===== src/rtl/gumnut_port_responder_pkg.sv =====
// Shared register offsets, CTRL bit positions and bus FSM encoding for the Gumnut port responder.
// Pure declarations: no latency and no flow control.
package gumnut_port_pkg;

  localparam logic [1:0] REG_OUT    = 2'd0;
  localparam logic [1:0] REG_IN     = 2'd1;
  localparam logic [1:0] REG_RELOAD = 2'd2;
  localparam logic [1:0] REG_CTRL   = 2'd3;

  localparam int CTRL_TMR_EN  = 0;
  localparam int CTRL_INT_EN  = 1;
  localparam int CTRL_PENDING = 7;

  typedef enum logic [1:0] {
    IDLE = 2'd0,
    WAIT = 2'd1,
    ACK  = 2'd2,
    HOLD = 2'd3
  } bus_state_e;

  function automatic logic [7:0] ctrl_pack(logic tmr_en, logic int_en, logic pending);
    logic [7:0] v;
    v = 8'h00;
    v[CTRL_TMR_EN]  = tmr_en;
    v[CTRL_INT_EN]  = int_en;
    v[CTRL_PENDING] = pending;
    return v;
  endfunction

endpackage


===== src/rtl/gumnut_port_responder_if.sv =====
// Gumnut port bus between the core (master) and a responder (slave).
// The master holds cyc/stb/we/adr/wr_dat until ack; there is no other backpressure.
interface gumnut_port_responder_if;
  logic       cyc;
  logic       stb;
  logic       we;
  logic [7:0] adr;
  logic [7:0] wr_dat;
  logic       ack;
  logic [7:0] rd_dat;

  modport master (output cyc, stb, we, adr, wr_dat, input  ack, rd_dat);
  modport slave  (input  cyc, stb, we, adr, wr_dat, output ack, rd_dat);
endinterface


===== src/rtl/gumnut_port_responder_timer.sv =====
// Prescaled 8-bit down-counter that sets a pending flag on expiry; one tick per PRESCALE enabled cycles.
// No backpressure: load/clr/int_ack act on the next edge, and a timer set beats any clear.
module gumnut_port_timer #(
  parameter int PRESCALE = 100
) (
  input  logic       clk_i,
  input  logic       rst_ni,
  input  logic       tmr_en,
  input  logic       load,
  input  logic [7:0] load_val,
  input  logic [7:0] reload,
  input  logic       clr,
  input  logic       int_ack,
  output logic       pending,
  output logic       pending_nxt
);

  localparam int            PW      = (PRESCALE > 1) ? $clog2(PRESCALE) : 1;
  localparam logic [PW-1:0] PRE_MAX = PW'(PRESCALE - 1);

  logic [PW-1:0] pre_q;
  logic [7:0]    cnt_q;
  logic          pending_q;
  logic          tick;
  logic          fire;

  assign tick = tmr_en & (pre_q == PRE_MAX);
  // A reload write overrides the tick completely, so it can never also raise pending.
  assign fire        = tick & ~load & (cnt_q == 8'h00);
  assign pending_nxt = fire | (pending_q & ~clr & ~int_ack);
  assign pending     = pending_q;

  always_ff @(posedge clk_i or negedge rst_ni) begin
    if (!rst_ni) begin
      pre_q     <= '0;
      cnt_q     <= 8'hFF;
      pending_q <= 1'b0;
    end else begin
      pending_q <= pending_nxt;
      if (load || !tmr_en || tick) begin
        pre_q <= '0;
      end else begin
        pre_q <= pre_q + PW'(1);
      end
      if (load) begin
        cnt_q <= load_val;
      end else if (tick) begin
        cnt_q <= (cnt_q == 8'h00) ? reload : cnt_q - 8'd1;
      end
    end
  end

endmodule


===== src/rtl/gumnut_port_responder.sv =====
// Gumnut port responder: GPIO out/in, timer reload and CTRL/status at BASE_ADDR..BASE_ADDR+3.
// Ack is registered 1+WAIT_STATES cycles after select; unmapped requests are never acked.
module gumnut_port_responder
  import gumnut_port_pkg::*;
#(
  parameter logic [7:0] BASE_ADDR   = 8'h10,
  parameter int         WAIT_STATES = 0,
  parameter int         PRESCALE    = 100
) (
  input  logic                    clk_i,
  input  logic                    rst_ni,
  gumnut_port_responder_if.slave  port,
  output logic [7:0]              gpio_o,
  input  logic [7:0]              gpio_i,
  output logic                    int_req_o,
  input  logic                    int_ack_i
);

  localparam logic [3:0] WS = 4'(WAIT_STATES);

  bus_state_e state_q, state_d;
  logic [3:0] wcnt_q, wcnt_d;
  logic       cyc_stb, sel;

  logic       req_we_q;
  logic [1:0] req_off_q;
  logic [7:0] req_dat_q;

  logic       ack_d, commit;
  logic       wr_out, wr_reload, wr_ctrl, ctrl_clr, int_en_d;
  logic [7:0] rd_mux, rd_dat_d;

  logic [7:0] gpio_q, reload_q, sync1_q, sync2_q, rd_dat_q;
  logic       tmr_en_q, int_en_q, ack_q, int_req_q;
  logic       pending, pending_nxt;

  assign cyc_stb = port.cyc & port.stb;
  assign sel     = cyc_stb & (port.adr[7:2] == BASE_ADDR[7:2]);

  always_ff @(posedge clk_i or negedge rst_ni) begin
    if (!rst_ni) begin
      state_q <= IDLE;
      wcnt_q  <= '0;
    end else begin
      state_q <= state_d;
      wcnt_q  <= wcnt_d;
    end
  end

  always_comb begin
    state_d = state_q;
    wcnt_d  = wcnt_q;
    case (state_q)
      IDLE: begin
        if (sel) begin
          if (WS == 4'd0) begin
            state_d = ACK;
          end else begin
            state_d = WAIT;
            wcnt_d  = WS;
          end
        end
      end
      WAIT: begin
        if (!sel) begin
          state_d = IDLE;
        end else if (wcnt_q == 4'd1) begin
          state_d = ACK;
        end else begin
          wcnt_d = wcnt_q - 4'd1;
        end
      end
      ACK:  state_d = HOLD;
      // Hold until the master releases the strobe so one request yields one ack.
      HOLD: if (!cyc_stb) state_d = IDLE;
      default: state_d = IDLE;
    endcase
  end

  always_comb begin
    ack_d     = (state_d == ACK);
    commit    = (state_q == ACK) & req_we_q;
    wr_out    = commit & (req_off_q == REG_OUT);
    wr_reload = commit & (req_off_q == REG_RELOAD);
    wr_ctrl   = commit & (req_off_q == REG_CTRL);
    // A CTRL write with bit7 set is a pure pending clear and leaves the enables alone.
    ctrl_clr  = wr_ctrl & req_dat_q[CTRL_PENDING];
    int_en_d  = (wr_ctrl && !req_dat_q[CTRL_PENDING]) ? req_dat_q[CTRL_INT_EN] : int_en_q;
    case (port.adr[1:0])
      REG_OUT:    rd_mux = gpio_q;
      REG_IN:     rd_mux = sync2_q;
      REG_RELOAD: rd_mux = reload_q;
      default:    rd_mux = ctrl_pack(tmr_en_q, int_en_q, pending);
    endcase
    rd_dat_d = ack_d ? rd_mux : 8'h00;
  end

  always_ff @(posedge clk_i or negedge rst_ni) begin
    if (!rst_ni) begin
      req_we_q  <= 1'b0;
      req_off_q <= '0;
      req_dat_q <= '0;
      ack_q     <= 1'b0;
      rd_dat_q  <= '0;
      gpio_q    <= '0;
      reload_q  <= 8'hFF;
      tmr_en_q  <= 1'b0;
      int_en_q  <= 1'b0;
      int_req_q <= 1'b0;
      sync1_q   <= '0;
      sync2_q   <= '0;
    end else begin
      // Capture the request while it is pending so the commit does not depend on bus timing in ACK.
      if (state_q == IDLE || state_q == WAIT) begin
        req_we_q  <= port.we;
        req_off_q <= port.adr[1:0];
        req_dat_q <= port.wr_dat;
      end
      ack_q     <= ack_d;
      rd_dat_q  <= rd_dat_d;
      sync1_q   <= gpio_i;
      sync2_q   <= sync1_q;
      int_en_q  <= int_en_d;
      int_req_q <= pending_nxt & int_en_d;
      if (wr_out)    gpio_q   <= req_dat_q;
      if (wr_reload) reload_q <= req_dat_q;
      if (wr_ctrl && !req_dat_q[CTRL_PENDING]) tmr_en_q <= req_dat_q[CTRL_TMR_EN];
    end
  end

  gumnut_port_timer #(
    .PRESCALE (PRESCALE)
  ) u_timer (
    .clk_i       (clk_i),
    .rst_ni      (rst_ni),
    .tmr_en      (tmr_en_q),
    .load        (wr_reload),
    .load_val    (req_dat_q),
    .reload      (reload_q),
    .clr         (ctrl_clr),
    .int_ack     (int_ack_i),
    .pending     (pending),
    .pending_nxt (pending_nxt)
  );

  assign port.ack    = ack_q;
  assign port.rd_dat = rd_dat_q;
  assign gpio_o      = gpio_q;
  assign int_req_o   = int_req_q;

endmodule


===== src/flat_wrapper.sv =====
// flat-port wrapper written by rule: the top's interface ports become plain ports
module gumnut_port_responder_flat import gumnut_port_pkg::*;
#(
  parameter logic [7:0] BASE_ADDR   = 8'h10,
  parameter int         WAIT_STATES = 0,
  parameter int         PRESCALE    = 100
)
  (clk_i, rst_ni, gpio_o, gpio_i, int_req_o, int_ack_i, port_cyc, port_stb, port_we, port_adr, port_wr_dat, port_ack, port_rd_dat);
  gumnut_port_responder_if port_i ();
  input  logic clk_i;
  input  logic rst_ni;
  output logic [7:0] gpio_o;
  input  logic [7:0] gpio_i;
  output logic int_req_o;
  input  logic int_ack_i;
  input wire logic [$bits(port_i.cyc)-1:0] port_cyc;
  input wire logic [$bits(port_i.stb)-1:0] port_stb;
  input wire logic [$bits(port_i.we)-1:0] port_we;
  input wire logic [$bits(port_i.adr)-1:0] port_adr;
  input wire logic [$bits(port_i.wr_dat)-1:0] port_wr_dat;
  output wire logic [$bits(port_i.ack)-1:0] port_ack;
  output wire logic [$bits(port_i.rd_dat)-1:0] port_rd_dat;
  assign port_i.cyc = port_cyc;
  assign port_i.stb = port_stb;
  assign port_i.we = port_we;
  assign port_i.adr = port_adr;
  assign port_i.wr_dat = port_wr_dat;
  assign port_ack = port_i.ack;
  assign port_rd_dat = port_i.rd_dat;
  gumnut_port_responder #(.BASE_ADDR(BASE_ADDR), .WAIT_STATES(WAIT_STATES), .PRESCALE(PRESCALE)) u_core (.clk_i(clk_i), .rst_ni(rst_ni), .port(port_i), .gpio_o(gpio_o), .gpio_i(gpio_i), .int_req_o(int_req_o), .int_ack_i(int_ack_i));
endmodule

===== config.mk =====
export PLATFORM = ihp-sg13g2
export DESIGN_NAME = gumnut_port_responder_flat
export DESIGN_NICKNAME = d
export VERILOG_FILES = /design/src/rtl/gumnut_port_responder_pkg.sv /design/src/rtl/gumnut_port_responder_if.sv /design/src/rtl/gumnut_port_responder_timer.sv /design/src/rtl/gumnut_port_responder.sv /design/src/flat_wrapper.sv
export SDC_FILE = /design/constraint.sdc
export NUM_CORES = 1
export LEC_CHECK = 0
export ABC_CLOCK_PERIOD_IN_PS = 2050
export CELL_PAD_IN_SITES_DETAIL_PLACEMENT = 1
export CELL_PAD_IN_SITES_GLOBAL_PLACEMENT = 1
export CORE_MARGIN = 22
export CORE_UTILIZATION = 44
export DETAILED_ROUTE_END_ITERATION = 8
export DONT_BUFFER_PORTS = 1
export HOLD_SLACK_MARGIN = 0.08
export PLACE_DENSITY = 0.76
export SLEW_MARGIN = 20
export SYNTH_ARGS = -nofsm -noshare
export SYNTH_HDL_FRONTEND = slang
export SYNTH_HIERARCHICAL = 1
export SYNTH_SLANG_ARGS = --single-unit

===== constraint.sdc =====
create_clock -name clk_i -period 2.05 [get_ports clk_i]
set_clock_uncertainty 0.05 [all_clocks]
set_input_delay 0 -clock clk_i [delete_from_list [all_inputs] [get_ports clk_i]]
set_output_delay 0 -clock clk_i [all_outputs]
set_load 0.005 [all_outputs]

# Word level (Yosys, flattened, before mapping)

Cells that the tools add are included.

Bits of input ports: 30
Logic and storage cells: 73
Bits in registers: 77
Output and inout port bits: 18

$add $sub $neg: 3
Equality and inequality tests: 11
Muxes and demuxes: 12
Reduce and logical (&&, ||, !) cells: 12
Bitwise operators: 18

Operators with widths:

| operator                                            | number |
|---|---|
| two-way mux 8 bit                                   | 4 |
| one-hot mux 8 bit (3 select lines)                  | 1 |
| bitwise AND 1 bit                                   | 13 |
| equality test 2 bit, second input constant          | 6 |
| logical NOT 8 bit                                   | 1 |
| two-way mux 2 bit                                   | 4 |
| one-hot mux 2 bit (4 select lines)                  | 1 |
| subtractor 8 x 1 -> 8 bit, second input constant    | 1 |
| adder 7 x 1 -> 7 bit, second input constant         | 1 |
| equality test 7 bit, second input constant          | 1 |
| two-way mux 7 bit                                   | 1 |
| equality test 6 x 3 -> 1 bit, second input constant | 1 |
| logical NOT 2 bit                                   | 3 |
| equality test 2 x 1 -> 1 bit, second input constant | 2 |
| equality test 4 x 1 -> 1 bit, second input constant | 1 |
| inverter 1 bit                                      | 4 |
| subtractor 4 x 1 -> 4 bit, second input constant    | 1 |
| logical OR 1 bit                                    | 3 |
| AND reduction 3 bit                                 | 1 |
| logical NOT 1 bit                                   | 2 |
| nonzero test 2 bit                                  | 1 |
| logical AND 1 bit                                   | 1 |
| two-way mux 1 bit                                   | 1 |
| OR 1 bit                                            | 1 |

# Logic depth before layout (Yosys ltp)

Gate-level depths: netlist of run 1.

Depth in word-level cells: 9
Depth in mapped cells: 11
Depth with buffers taken out: 7

# By module

Netlist of run 1, hierarchy kept.

Modules (own cells, without submodules):

| module                | sequential area each (sq um) | times used | area each (sq um) | cells an instance |
|---|---|---|---|---|
| gumnut_port_responder | 2988.3                       | 1          | 4321.7            | 175 |
| gumnut_port_timer     | 783.8                        | 1          | 1596.6            | 98 |

# Worst setup path before layout of run 1

No wires, ideal clock.

Path type: flip-flop to flip-flop
Start point: register u_core.state_q[0]
End point: register u_core.int_req_q (netlist: u_core/int_req_o)
Arrival: 1095 ps
Stages on the path, launching flop included: 12
Slack: 789 ps
Setup time: 117 ps
Buffers on the path: 4
Clock period less this slack: 1261 ps
Cell sequence: dfrbpq_1 -> buf_8 -> nor2_1 -> nand4_1 -> buf_1 -> buf_2 -> inv_1 -> buf_1 -> nor2_1 -> a22oi_1 -> inv_1 -> and2_1

RTL lines:

| item                            | RTL line                          | text |
|---|---|---|
| start, declared                 | gumnut_port_responder.sv:21       | `bus_state_e state_q, state_d;` |
| start signal, assigned          | gumnut_port_responder.sv:45       | `state_q <= state_d;` |
| equality test 2 bit             | gumnut_port_responder.sv:82       | `commit = (state_q == ACK) & req_we_q;` |
| bitwise AND 1 bit               | gumnut_port_responder.sv:82       |  |
| bitwise AND 1 bit               | gumnut_port_responder.sv:84       | `wr_reload = commit & (req_off_q == REG_RELOAD);` |
| named net u_core.wr_reload      | gumnut_port_responder.sv:30       | `logic wr_out, wr_reload, wr_ctrl, ctrl_clr, int_en_d;` |
| inverter 1 bit                  | gumnut_port_responder_timer.sv:29 | `assign fire = tick & ~load & (cnt_q == 8'h00);` |
| bitwise AND 1 bit (2 in series) | gumnut_port_responder_timer.sv:29 |  |
| OR 1 bit                        | gumnut_port_responder_timer.sv:30 | `assign pending_nxt = fire \| (pending_q & ~clr & ~int_ack);` |
| named net u_core.pending_nxt    | gumnut_port_responder.sv:35       | `logic pending, pending_nxt;` |
| bitwise AND 1 bit               | gumnut_port_responder.sv:124      | `int_req_q <= pending_nxt & int_en_d;` |
| end signal, assigned            | gumnut_port_responder.sv:124      |  |
| end, declared                   | gumnut_port_responder.sv:34       | `logic tmr_en_q, int_en_q, ack_q, int_req_q;` |

The timed path passes the listed nets, and every way through them passes these cells.
A chain may end at the register's enable or synchronous reset.

# Final worst setup path of run 1

Start point: register u_core.state_q[1]
End point: register u_core.wcnt_q[3]

Cells in the longest elaborated chain, start to end: 2

Ends and longest elaborated chain:

| item                          | RTL line                    | text |
|---|---|---|
| equality test 2 x 1 -> 1 bit  | gumnut_port_responder.sv:53 | `case (state_q)` |
| AND reduction 3 bit (no line) | --                          |  |
| end signal, assigned          | gumnut_port_responder.sv:46 | `wcnt_q <= wcnt_d;` |
| end, declared                 | gumnut_port_responder.sv:22 | `logic [3:0] wcnt_q, wcnt_d;` |

Every way passes these cells.

==> summary.md, run 1 <==
| Metric | Value |
|---|---|
| Status | `finished with violations` |
| Failing checks | `fanout limit` |
| Crit path launch | `u_core/state_q[1]$_DFF_PN0_` |
| CP Data Required Time | `2.22 ns` |
| # port buffers | `0` |
| Worst slack, placed | `0.567 ns` |
| Placed Area | `approximately 6000 sq um` |
| Cell Area, Synth | `~6000 sq um` |
| Synth warn | `5` |
| Drt drc | `0` |
| TritonRoute pass-1 iters | `4` |
| Hold WC Path Type | `input pin to flop` |
| CTS Sinks | `77` |
| Final core utilization | `53.1%` |
| R2R Setup Slk | `around 0.21 ns` |
| Vias | `2,238` |
| WL per Instance | `around 33 um` |
| Sequential share of the synthesized area | `63.7%` |
| Initial antenna violation count | `0` |
| CTS tree | `built` |
| Syn Area/Cell | `21.7 sq um` |
| CTS Buffer Depth | `2` |
| H-Tree Level Count | `4` |
| Chip Width | `160 um` |
| Leakage | `400 nW` |
| Core area | `13,100 sq um` |
| Root Buffer | `buf_4` |
| Row count | `30` |
| R2R depth | `6` |
| CTS Hold Buffers Added | `35` |
| Tapcells | `0` |
| Vias in the first global route | `around 2.3k` |
| DR iter-0 viols | `118` |
| Critical path endpoint category | `flop` |
| FF-to-FF End | `u_core/wcnt_q[3]$_DFFE_PN0P_` |
| Setup ws final | `0.213 ns` |
| Max Cap Viol | `0` |
| WS Path Type | `flop to flop` |
| First-pass GRT wire length | `16,900 um` |
| #FFs+latches synth | `77` |
| Pin count of the biggest net entering global routing | `78` |
| Worst Setup Start Kind | `flop` |
| Cell variety after synth | `33` |
| Global Route Usage Sum | `6.08%` |
| Ports | `48` |
| Metal3 Routed Length | `roughly 4700 um` |
| Placer Congestion | `0.524` |
| Vias per cell | `6.52` |
| Synth Instances | `about 270` |
| Worst-Margin Slew | `0.710 ns` |
| Cts bufs inserted | `17` |
| Arrival @ worst endpoint | `2.00 ns` |
| Setup tns final | `0 ns` |
| Metal2 wire length | `6590 um` |
| Worst R2R Start | `u_core/state_q[1]$_DFF_PN0_` |
| Relative slew slack | `71.7%` |
| Crit-path max FO | `8` |
| Worst skew pair latency | `0.33 ns` |
| WL final | `11,400 um` |
| Max Slew Vio Count | `0` |
| Ant. Diodes | `0` |
| Final Hold Fails | `0` |
| Period utilisation layout | `89.6%` |
| Final min period | `1.84 ns` |
| Post-route ant nets | `0` |
| Post-CTS Resized | `0` |
| Critical Path End | `u_core/wcnt_q[3]$_DFFE_PN0P_` |
| Proportion of layout cells with a drive suffix above 1 | `around 7.0%` |
| Net count, final | `372` |
| Hold wc startpoint | `port_we` |
| DR WL Metal4 | `128 um` |
| Detailed placement HPWL | `7250 um` |
| Syn Nets | `303` |
| Finish-stage setup viols | `0` |
| Clock-pin slew on the worst setup and hold paths | `~0.030 ns` |
| Commonest non-fill, non-tap cells in the layout | `77 x dfrbpq_1, 35 x dlygate4sd3_1, 28 x nor2_1` |
| P&R area growth vs syn | `17.8%` |
| Peak supply drop | `7.47 mV` |
| Starting Density | `45.1%` |
| Total grt overflow | `0` |
| Unrepaired setup endpoints after global routing | `false` |
| Power density over the cells | `537 nW/um^2` |
| Fmax | `544 MHz` |
| Max-fanout violation count | `1` |
| Die H | `between 150 and 200 um` |
| Die ar. | `approximately 26,000 sq um` |
| Post-CTS Setup Repair Bufs | `0` |
| Commonest non-fill, non-tap cell in the layout | `dfrbpq_1` |
| Final Cell Area | `between 6000 and 7000 sq um` |
==> area by class of cell <==
type / count / area (sq um)
Fill cell: 788 / 6150
Sequential cell: 77 / 3770
Multi-Input combinational cell: 165 / 1920
Timing Repair Buffer: 60 / 753
Clock buffer: 17 / 392
Inverter: 21 / 114
Clock inverter: 3 / 16.3
==> cell usage after synthesis (all sizes together) <==
cell | instances | area share (%)
buf | 10 | 1.8
and3 | 1 | 0.21
nand2 | 18 | 2.3
and4 | 3 | 0.74
or3 | 3 | 0.67
xnor2 | 6 | 1.5
a21oi | 3 | 0.46
nand3 | 7 | 1.1
nor3 | 6 | 0.92
mux4 | 3 | 1.9
o21ai | 17 | 2.6
nor2 | 28 | 3.4
a22oi | 6 | 1.1
or2 | 4 | 0.64
nand3b | 2 | 0.43
nand2b | 5 | 0.77
nor2b | 4 | 0.67
mux2 | 27 | 8.3
nand4 | 8 | 1.5
dfrbpq | 77 | 64
and2 | 2 | 0.31
a21o | 1 | 0.21
inv | 21 | 1.9
xor2 | 3 | 0.74
nor4 | 5 | 1.3
a221oi | 3 | 0.74
==> registers in the layout (all words and copies together), names as in the netlist, 4 cells and up <==
signal and flops:
u_core/gpio_o 8, u_core/port.rd_dat 8, u_core/reload_q 8, u_core/req_dat_q 8, u_core/sync1_q 8, u_core/sync2_q 8
u_core/u_timer/cnt_q 8, u_core/u_timer/pre_q 7, u_core/wcnt_q 4
==> how the worst min path moves through the flow <==
| stage | endpoint | slack, ns | cells after the start |
|---|---|---|---|
| after floorplan | u_core/sync1_q[0]$_DFF_PN0_ | -0.02 | 0 |
| after global placement | u_core/sync1_q[3]$_DFF_PN0_ | -0.02 | 0 |
| after detailed placement | u_core/sync1_q[3]$_DFF_PN0_ | -0.02 | 0 |
| after CTS | u_core/req_we_q$_DFFE_PN0P_ | 0.1 | 3 |
| after global routing | u_core/req_dat_q[3]$_DFFE_PN0P_ | 0.08 | 2 |
| final | u_core/req_we_q$_DFFE_PN0P_ | 0.1 | 3 |
==> per-stage QoR <==
| stage | instances | hold slack [ns] | total power, mW |
|---|---|---|---|
| after global routing | 343 | 0.0820 | 3.88 |
| after CTS | 328 | 0.0989 | 3.75 |
| after global placement | 273 | -0.0176 | 2.70 |
| final | 343 | 0.0996 | 3.74 |
| after detailed placement | 273 | -0.0176 | 2.72 |
| after floorplan | 273 | -0.0178 | 2.64 |
==> report_power, final <==
part / switching (mW) / internal (mW)
Clock: 0.377 / 0.592
Combinational: 0.147 / 0.180
Sequential: 0.133 / 2.31
==> worst max-delay path: stages, from the launching register on <==
cell           delay, ns
dfrbpq_1            0.23
buf_1               0.21
nor3_1              0.12
dlygate4sd3_1       0.46
nand4_1             0.12
dlygate4sd3_1       0.43
xnor2_1             0.10
==> routing by layer <==
metal,track usage (%),vias to the layer above,share of wire (%)
Metal1,-,1147,-
Metal2,16.5,1062,58
Metal3,8.73,29,41
Metal4,0.0531,0,1.1
Metal5,0,-,0
==> cells by family after synthesis <==
family          Yosys count  share of synthesized area, %
flops                    77                          63.7
simple gates             96                          15.0
compound gates           30                          5.12
buf+inv                  31                          3.77
xor+xnor                  9                          2.21
mux                      30                          10.2
Power figures use the tool's default switching activity.
==> run 2: changes to the inputs <==
Settings changed: CORE_UTILIZATION 44 to 54, PLACE_DENSITY 0.76 to 0.9.
==> run 2 against run 1 <==
  * The flow still finishes with violations (fanout limit)
  * Core utilization increased by 12 points
  * Final cell count is 0.29% lower
  * Non-clock buffer count fell by 1
  * Power is 3.5% higher
  * Sequential cell count stayed put
  * Global-route usage up 2.2 points
  * Critical path type unchanged
  * Critical endpoint is now u_core/wcnt_q[1]$_DFFE_PN0P_
==> summary.md, run 2 (synthesis gave the netlist of run 1 again) <==
| Metric | Value |
|---|---|
| P&R area growth vs syn | `17.7%` |
| CTS Sinks | `77` |
| First-pass GRT wire length | `about 20,000 um` |
| Cell mode on critical path | `dlygate4sd3_1` |
| Delay-heaviest family, CP | `buffers and inverters` |
| Clock-pin slew on the worst setup and hold paths | `0.04 ns` |
| Die ar. | `22,100 sq um` |
| WL per Instance | `between 40 and 50 um` |
| Placer Congestion | `about 0.52` |
| WS Path Type | `flop to flop` |
| Post-CTS Setup Repair Bufs | `0` |
| CP cell instances | `buf_1 -> nor3_1 -> dlygate4sd3_1 -> nand4_1 -> dlygate4sd3_1 -> xnor2_1` |
| Unrepaired setup endpoints after global routing | `false` |
| # port buffers | `0` |
| CTS Buffer Depth | `2` |
| Worst path bufs/invs | `3` |
| TritonRoute pass-1 iters | `4` |
| Core area | `10,600 sq um` |
| Commonest non-fill, non-tap cell in the layout | `dfrbpq_1` |
| Critical Path Max Stage Delay | `0.47 ns` |
| Root Buffer | `buf_4` |
| Max-fanout violation count | `1` |
| Vias per cell | `7.73` |
| Row count | `27` |
| Detailed placement HPWL | `around 7000 um` |
| Period utilisation layout | `89.1%` |
| Chip Width | `149 um` |
| H-Tree Level Count | `4` |
| Crit path launch | `u_core/state_q[1]$_DFF_PN0_` |
| Max Slew Vio Count | `0` |
| Vias in the first global route | `2,460` |
| Relative slew slack | `76.4%` |
| WL final | `15,600 um` |
| Final core utilization | `65.5%` |
| Leakage | `244 nW` |
| Vias | `2,644` |
| Fmax | `547 MHz` |
| Critical path endpoint category | `flop` |
| Cts bufs inserted | `17` |
| Initial antenna violation count | `0` |
| Worst-Margin Slew | `0.593 ns` |
| Post-route ant nets | `0` |
| Worst R2R Start | `u_core/state_q[1]$_DFF_PN0_` |
| Hold wc startpoint | `port_wr_dat[3]` |
| Ant. Diodes | `0` |
| Proportion of layout cells with a drive suffix above 1 | `7.31%` |
| Power density over the cells | `~560 nW/um^2` |
| Arrival @ worst endpoint | `1.99 ns` |
| DR iter-0 viols | `231` |
| Hold WC Path Type | `input pin to flop` |
| Total grt overflow | `0` |
| Setup tns final | `0 ns` |
| Tapcells | `0` |
| Status | `finished with violations` |
| Final Hold Fails | `0` |
| Worst Setup Start Kind | `flop` |
| CTS tree | `built` |
| Pin count of the biggest net entering global routing | `78` |
| Ports | `48` |
| Finish-stage setup viols | `0` |
| Die H | `~150 um` |
| Drt drc | `0` |
| Crit-path max FO | `6` |
| Peak supply drop | `2.90 mV` |
| Crit path max-delay cell type | `dlygate4sd3_1` |
| Global Route Usage Sum | `8.32%` |
| Max Cap Viol | `0` |
| CP Data Required Time | `~2.2 ns` |
| Failing checks | `fanout limit` |
| Starting Density | `55.7%` |
| Net count, final | `around 370` |
| Final min period | `roughly 1.8 ns` |
| Commonest non-fill, non-tap cells in the layout | `77 x dfrbpq_1, 35 x dlygate4sd3_1, 28 x nor2_1` |
| Worst skew pair latency | `about 0.34 ns` |
-- run 2: changes by cell type in the layout (fill, tap and decap cells not counted) --
cell / before / now
buf_1: 25 / 23
buf_2: 0 / 1
-- run 2: report_power, final --
group          total [mW]  switching [mW]  internal (mW)
registers            2.48           0.169           2.31
clock network        1.01           0.420          0.593
logic               0.379           0.199          0.180
-- run 2: what timing repair did --
item                                    4_1_cts  5_1_grt
endpoints found under the setup margin        0        0
hold buffers                                 35        0
gates resized for setup                       0        0
hold endpoints to repair                    112        0
-- run 2: routing by layer --
layer,global-route usage (%),routed length (um),part of all wire (%)
Metal3,11.2,6450,41
Metal2,23.3,8120,52
Metal4,0.318,1070,6.8
Metal5,0,0,0
-- run 2: worst paths after layout --
check	to	slack, ns	cells past startpoint
max	u_core/wcnt_q[1]$_DFFE_PN0P_	0.22	6
min	u_core/req_dat_q[3]$_DFFE_PN0P_	0.12	2
max reg2reg	u_core/wcnt_q[1]$_DFFE_PN0P_	0.22	6
min reg2reg	u_core/sync2_q[7]$_DFF_PN0_	0.15	0
max in group asynchronous	u_core/gpio_o[7]$_DFFE_PN0P_	1.01	4
min in group asynchronous	u_core/u_timer/pre_q[5]$_DFF_PN0_	0.25	2
-- run 2: layout make-up --
type / instances / area, sq um
clock buffers: 17 / 392
clock inverters: 3 / 16.3
fillers: 585 / 3670
inverters: 21 / 114
multi-input cells: 165 / 1920
flip-flops and latches: 77 / 3770
repair buffers: 59 / 748
-- run 2: metrics by stage --
stage	hold slack (ns)	area (sq um)	cells	worst slack (ns)	power, mW
after global routing	0.0834	6970	342	0.193	3.97
final	0.123	6970	342	0.222	3.87
after global placement	-0.0176	5880	273	0.645	2.70
after floorplan	-0.0178	5920	273	0.789	2.64
after CTS	0.100	6860	328	0.0210	3.76
after detailed placement	-0.0176	5880	273	0.581	2.72
-- run 2: worst register-to-register path, delay by kind of cell, from the launching register on --
| family | cells | stage delay [ns] |
|---|---|---|
| simple gates | 2 | 0.23 |
| flops | 1 | 0.25 |
| buf+inv | 3 | 1.07 |
| xor+xnor | 1 | 0.10 |
==> run 3: changes to the inputs <==
Settings changed: ABC_AREA from default to 1, CORE_UTILIZATION 54 to 52.
==> run 3 against run 2 <==
  * The run still ends with fanout limit unresolved
  * Global-route usage up 0.37 points
  * Hold slack worse by 0.021 ns
  * Die area up 6.5%
  * Count of clock-buffer cells in the layout unchanged
  * Maximum frequency down 6.9%
  * Synthesized cell count up 39%
==> summary.md, run 3 <==
| Metric | Value |
|---|---|
| Status | `finished with violations` |
| Failing checks | `fanout limit` |
| Root Buffer | `buf_4` |
| Vias in the first global route | `between 2k and 3k` |
| H-Tree Level Count | `4` |
| Metal3 Routed Length | `5410 um` |
| Critical Path Max Stage Delay | `0.43 ns` |
| Starting Density | `54.0%` |
| Chip Width | `153 um` |
| Library cell with the highest instance count after synthesis | `nand2_1` |
| CTS Buffer Depth | `2` |
| Storage cell area | `3770 sq um` |
| # port buffers | `0` |
| Hold Path End | `u_core/req_dat_q[4]$_DFFE_PN0P_` |
| Ant. Diodes | `0` |
| Unrepaired setup endpoints after global routing | `false` |
| Overall power | `3.79 mW` |
| Max Cap Viol | `0` |
| Pin count of the biggest net entering global routing | `78` |
| Area of the multi-input gates | `2030 sq um` |
| Worst-Margin Slew | `0.402 ns` |
| Detailed placement HPWL | `about 8200 um` |
| Top post-synthesis cells by count | `95 x nand2_1, 77 x dfrbpq_1, 51 x inv_1, 32 x nor2_1, 29 x o21ai_1` |
| Worst path bufs/invs | `3` |
| Total grt overflow | `0` |
| Layout Cells excl Fill | `451` |
| Final min period | `1.96 ns` |
| Initial antenna violation count | `0` |
| Cts bufs inserted | `17` |
| Relative slew slack | `83.9%` |
| Fmax | `between 500 and 600 MHz` |
| Syn Nets | `410` |
| Critical path depth | `7` |
| Die ar. | `23,500 sq um` |
| Final Hold Fails | `0` |
| Share of the synthesized area in the top cell type | `around 61%` |
| CTS Sinks | `77` |
| CP cell instances | `nand3b_1 -> dlygate4sd3_1 -> nor3_1 -> dlygate4sd3_1 -> nand2b_1 -> buf_2 -> nor2b_1` |
| Period utilisation layout | `95.8%` |
| Hold wc startpoint | `port_wr_dat[4]` |
| Arrival @ worst endpoint | `2.10 ns` |
| Worst R2R Start | `u_core/state_q[1]$_DFF_PN0_` |
| Placed Area | `6160 sq um` |
| Crit path max-delay cell type | `dlygate4sd3_1` |
| Cell Area, Synth | `6230 sq um` |
| Metal2 wire length | `8630 um` |
| WL final | `15,100 um` |
| Final Cell Area | `around 7300 sq um` |
| Crit path launch | `u_core/state_q[1]$_DFF_PN0_` |
| Max-fanout violation count | `1` |
| #FFs+latches synth | `77` |
| Peak supply drop | `5.73 mV` |
| Row count | `28` |
| TritonRoute pass-1 iters | `4` |
| Simple-gate share of the synthesized area | `24.5%` |
| Cell variety after synth | `25` |
| Top post-synthesis cells by area | `dfrbpq_1 61%, nand2_1 11%, inv_1 4.5%` |
| Ports | `48` |
| Drt drc | `0` |
| Post-route ant nets | `0` |
| Synth Instances | `380` |
| Sequential share of the synthesized area | `just over 60%` |
| R2R depth | `7` |
| Cell mode on critical path | `dlygate4sd3_1` |
| Largest family of logic cells by synthesized area | `simple AND/OR/NAND/NOR gates` |
| Worst Setup Start Kind | `flop` |
| WHS Path Cells | `3` |
| WL per Instance | `33.6 um` |
| Cell count after placement | `about 380` |
| Syn Area/Cell | `16.4 sq um` |
| WS Path Type | `flop to flop` |
| Delay-heaviest family, CP | `buffers and inverters` |
| P&R area growth vs syn | `16.8%` |
| # fillers | `730` |
| Global Route Usage Sum | `8.69%` |
| Commonest non-fill, non-tap cells in the layout | `95 x nand2_1, 77 x dfrbpq_1, 54 x inv_1` |
| DR iter-0 viols | `208` |
| Tapcells | `0` |
| CP Data Required Time | `roughly 2.2 ns` |
| Commonest non-fill, non-tap cell in the layout | `nand2_1` |
| Net count, final | `480` |
| Die H | `153 um` |
| Finish-stage setup viols | `0` |
| Setup tns final | `0 ns` |
| Largest area contributor in the netlist | `dfrbpq_1` |
| Hold WC Path Type | `input pin to flop` |
| Power density over the cells | `approximately 520 nW/um^2` |
| CTS tree | `built` |
| Proportion of layout cells with a drive suffix above 1 | `5.99%` |
| Worst skew pair latency | `0.33 ns` |
| Leakage | `between 200 and 300 nW` |
| Post-synthesis compound-gate area fraction | `7.46%` |
| Critical path endpoint category | `flop` |
| R2R Setup Slk | `0.09 ns` |
| Clock-pin slew on the worst setup and hold paths | `roughly 0.040 ns` |
| Vias | `2,919` |
| Crit-path max FO | `8` |
| Vias per cell | `6.47` |
| DR WL Metal4 | `about 1100 um` |
| XOR/XNOR Fraction of Synth Area | `less than 1%` |
| Mux cell area share after synthesis | `0%` |
| Dominant synthesized flop cell | `dfrbpq_1` |
| Synth warn | `5` |
| Post-CTS Setup Repair Bufs | `0` |
| Core area | `11,500 sq um` |
| First-pass GRT wire length | `22,000 um` |
| FF-to-FF End | `u_core/port.rd_dat[0]$_DFF_PN0_` |
| Max Slew Vio Count | `0` |
| Placer Congestion | `0.537` |
==> run 3: power by group <==
part / internal [mW] / switching [mW]
logic: 0.145 / 0.214
registers: 2.28 / 0.119
clock network: 0.592 / 0.443
==> run 3: timing repair <==
| action | CTS | global route |
|---|---|---|
| gates resized for setup | 0 | 1 |
| setup endpoints to repair | 0 | 2 |
| endpoints found under the hold margin | 113 | 0 |
| hold buffers | 37 | 0 |
==> run 3: layout make-up <==
class                   instances  area share, %
clock inverters                 3          0.225
flip-flops and latches         77           51.9
multi-input cells             242           28.0
clock buffers                  17           5.39
repair buffers                 60           10.6
inverters                      52           3.92
==> run 3: logic make-up (layout without fill, tap and decap cells) <==
group | after synthesis | in the layout
AND/OR/NAND/NOR | 189 | 189
flip-flops | 77 | 77
buffers and inverters | 61 | 132
AO/OA/AOI/OAI | 50 | 50
XOR/XNOR | 3 | 3
==> run 3: worst max-delay path by stage <==
stage | end | slack, ns
after floorplan | u_core/int_req_o$_DFF_PN0_ | 0.79
after global placement | u_core/int_req_o$_DFF_PN0_ | 0.68
after detailed placement | u_core/int_req_o$_DFF_PN0_ | 0.58
after CTS | u_core/req_dat_q[0]$_DFFE_PN0P_ | 0.03
after global routing | u_core/port.rd_dat[0]$_DFF_PN0_ | 0.02
final | u_core/port.rd_dat[0]$_DFF_PN0_ | 0.09
==> run 3: per-stage QoR <==
step,utilization (%),setup slack [ns],hold WS (ns)
after floorplan,-,0.794,-0.0178
after global placement,53.4,0.681,-0.0175
after detailed placement,53.4,0.582,-0.0175
after CTS,62.2,0.0258,0.0953
after global routing,63.0,0.0238,0.0849
final,63.0,0.0863,0.102
==> run 3: tightest hold or removal path, cell delays in order <==
cell	delay (ns)
dlygate4sd3_1	0.35
nor2_1	0.04
a21oi_1	0.03
==> run 3: metal layers <==
metal   up-vias  track usage, %  part of all wire (%)
Metal5        -               0                     0
Metal4        0           0.877                   7.3
Metal3      110            10.9                    36
Metal2     1400            24.9                    57
Metal1     1409               -                     -
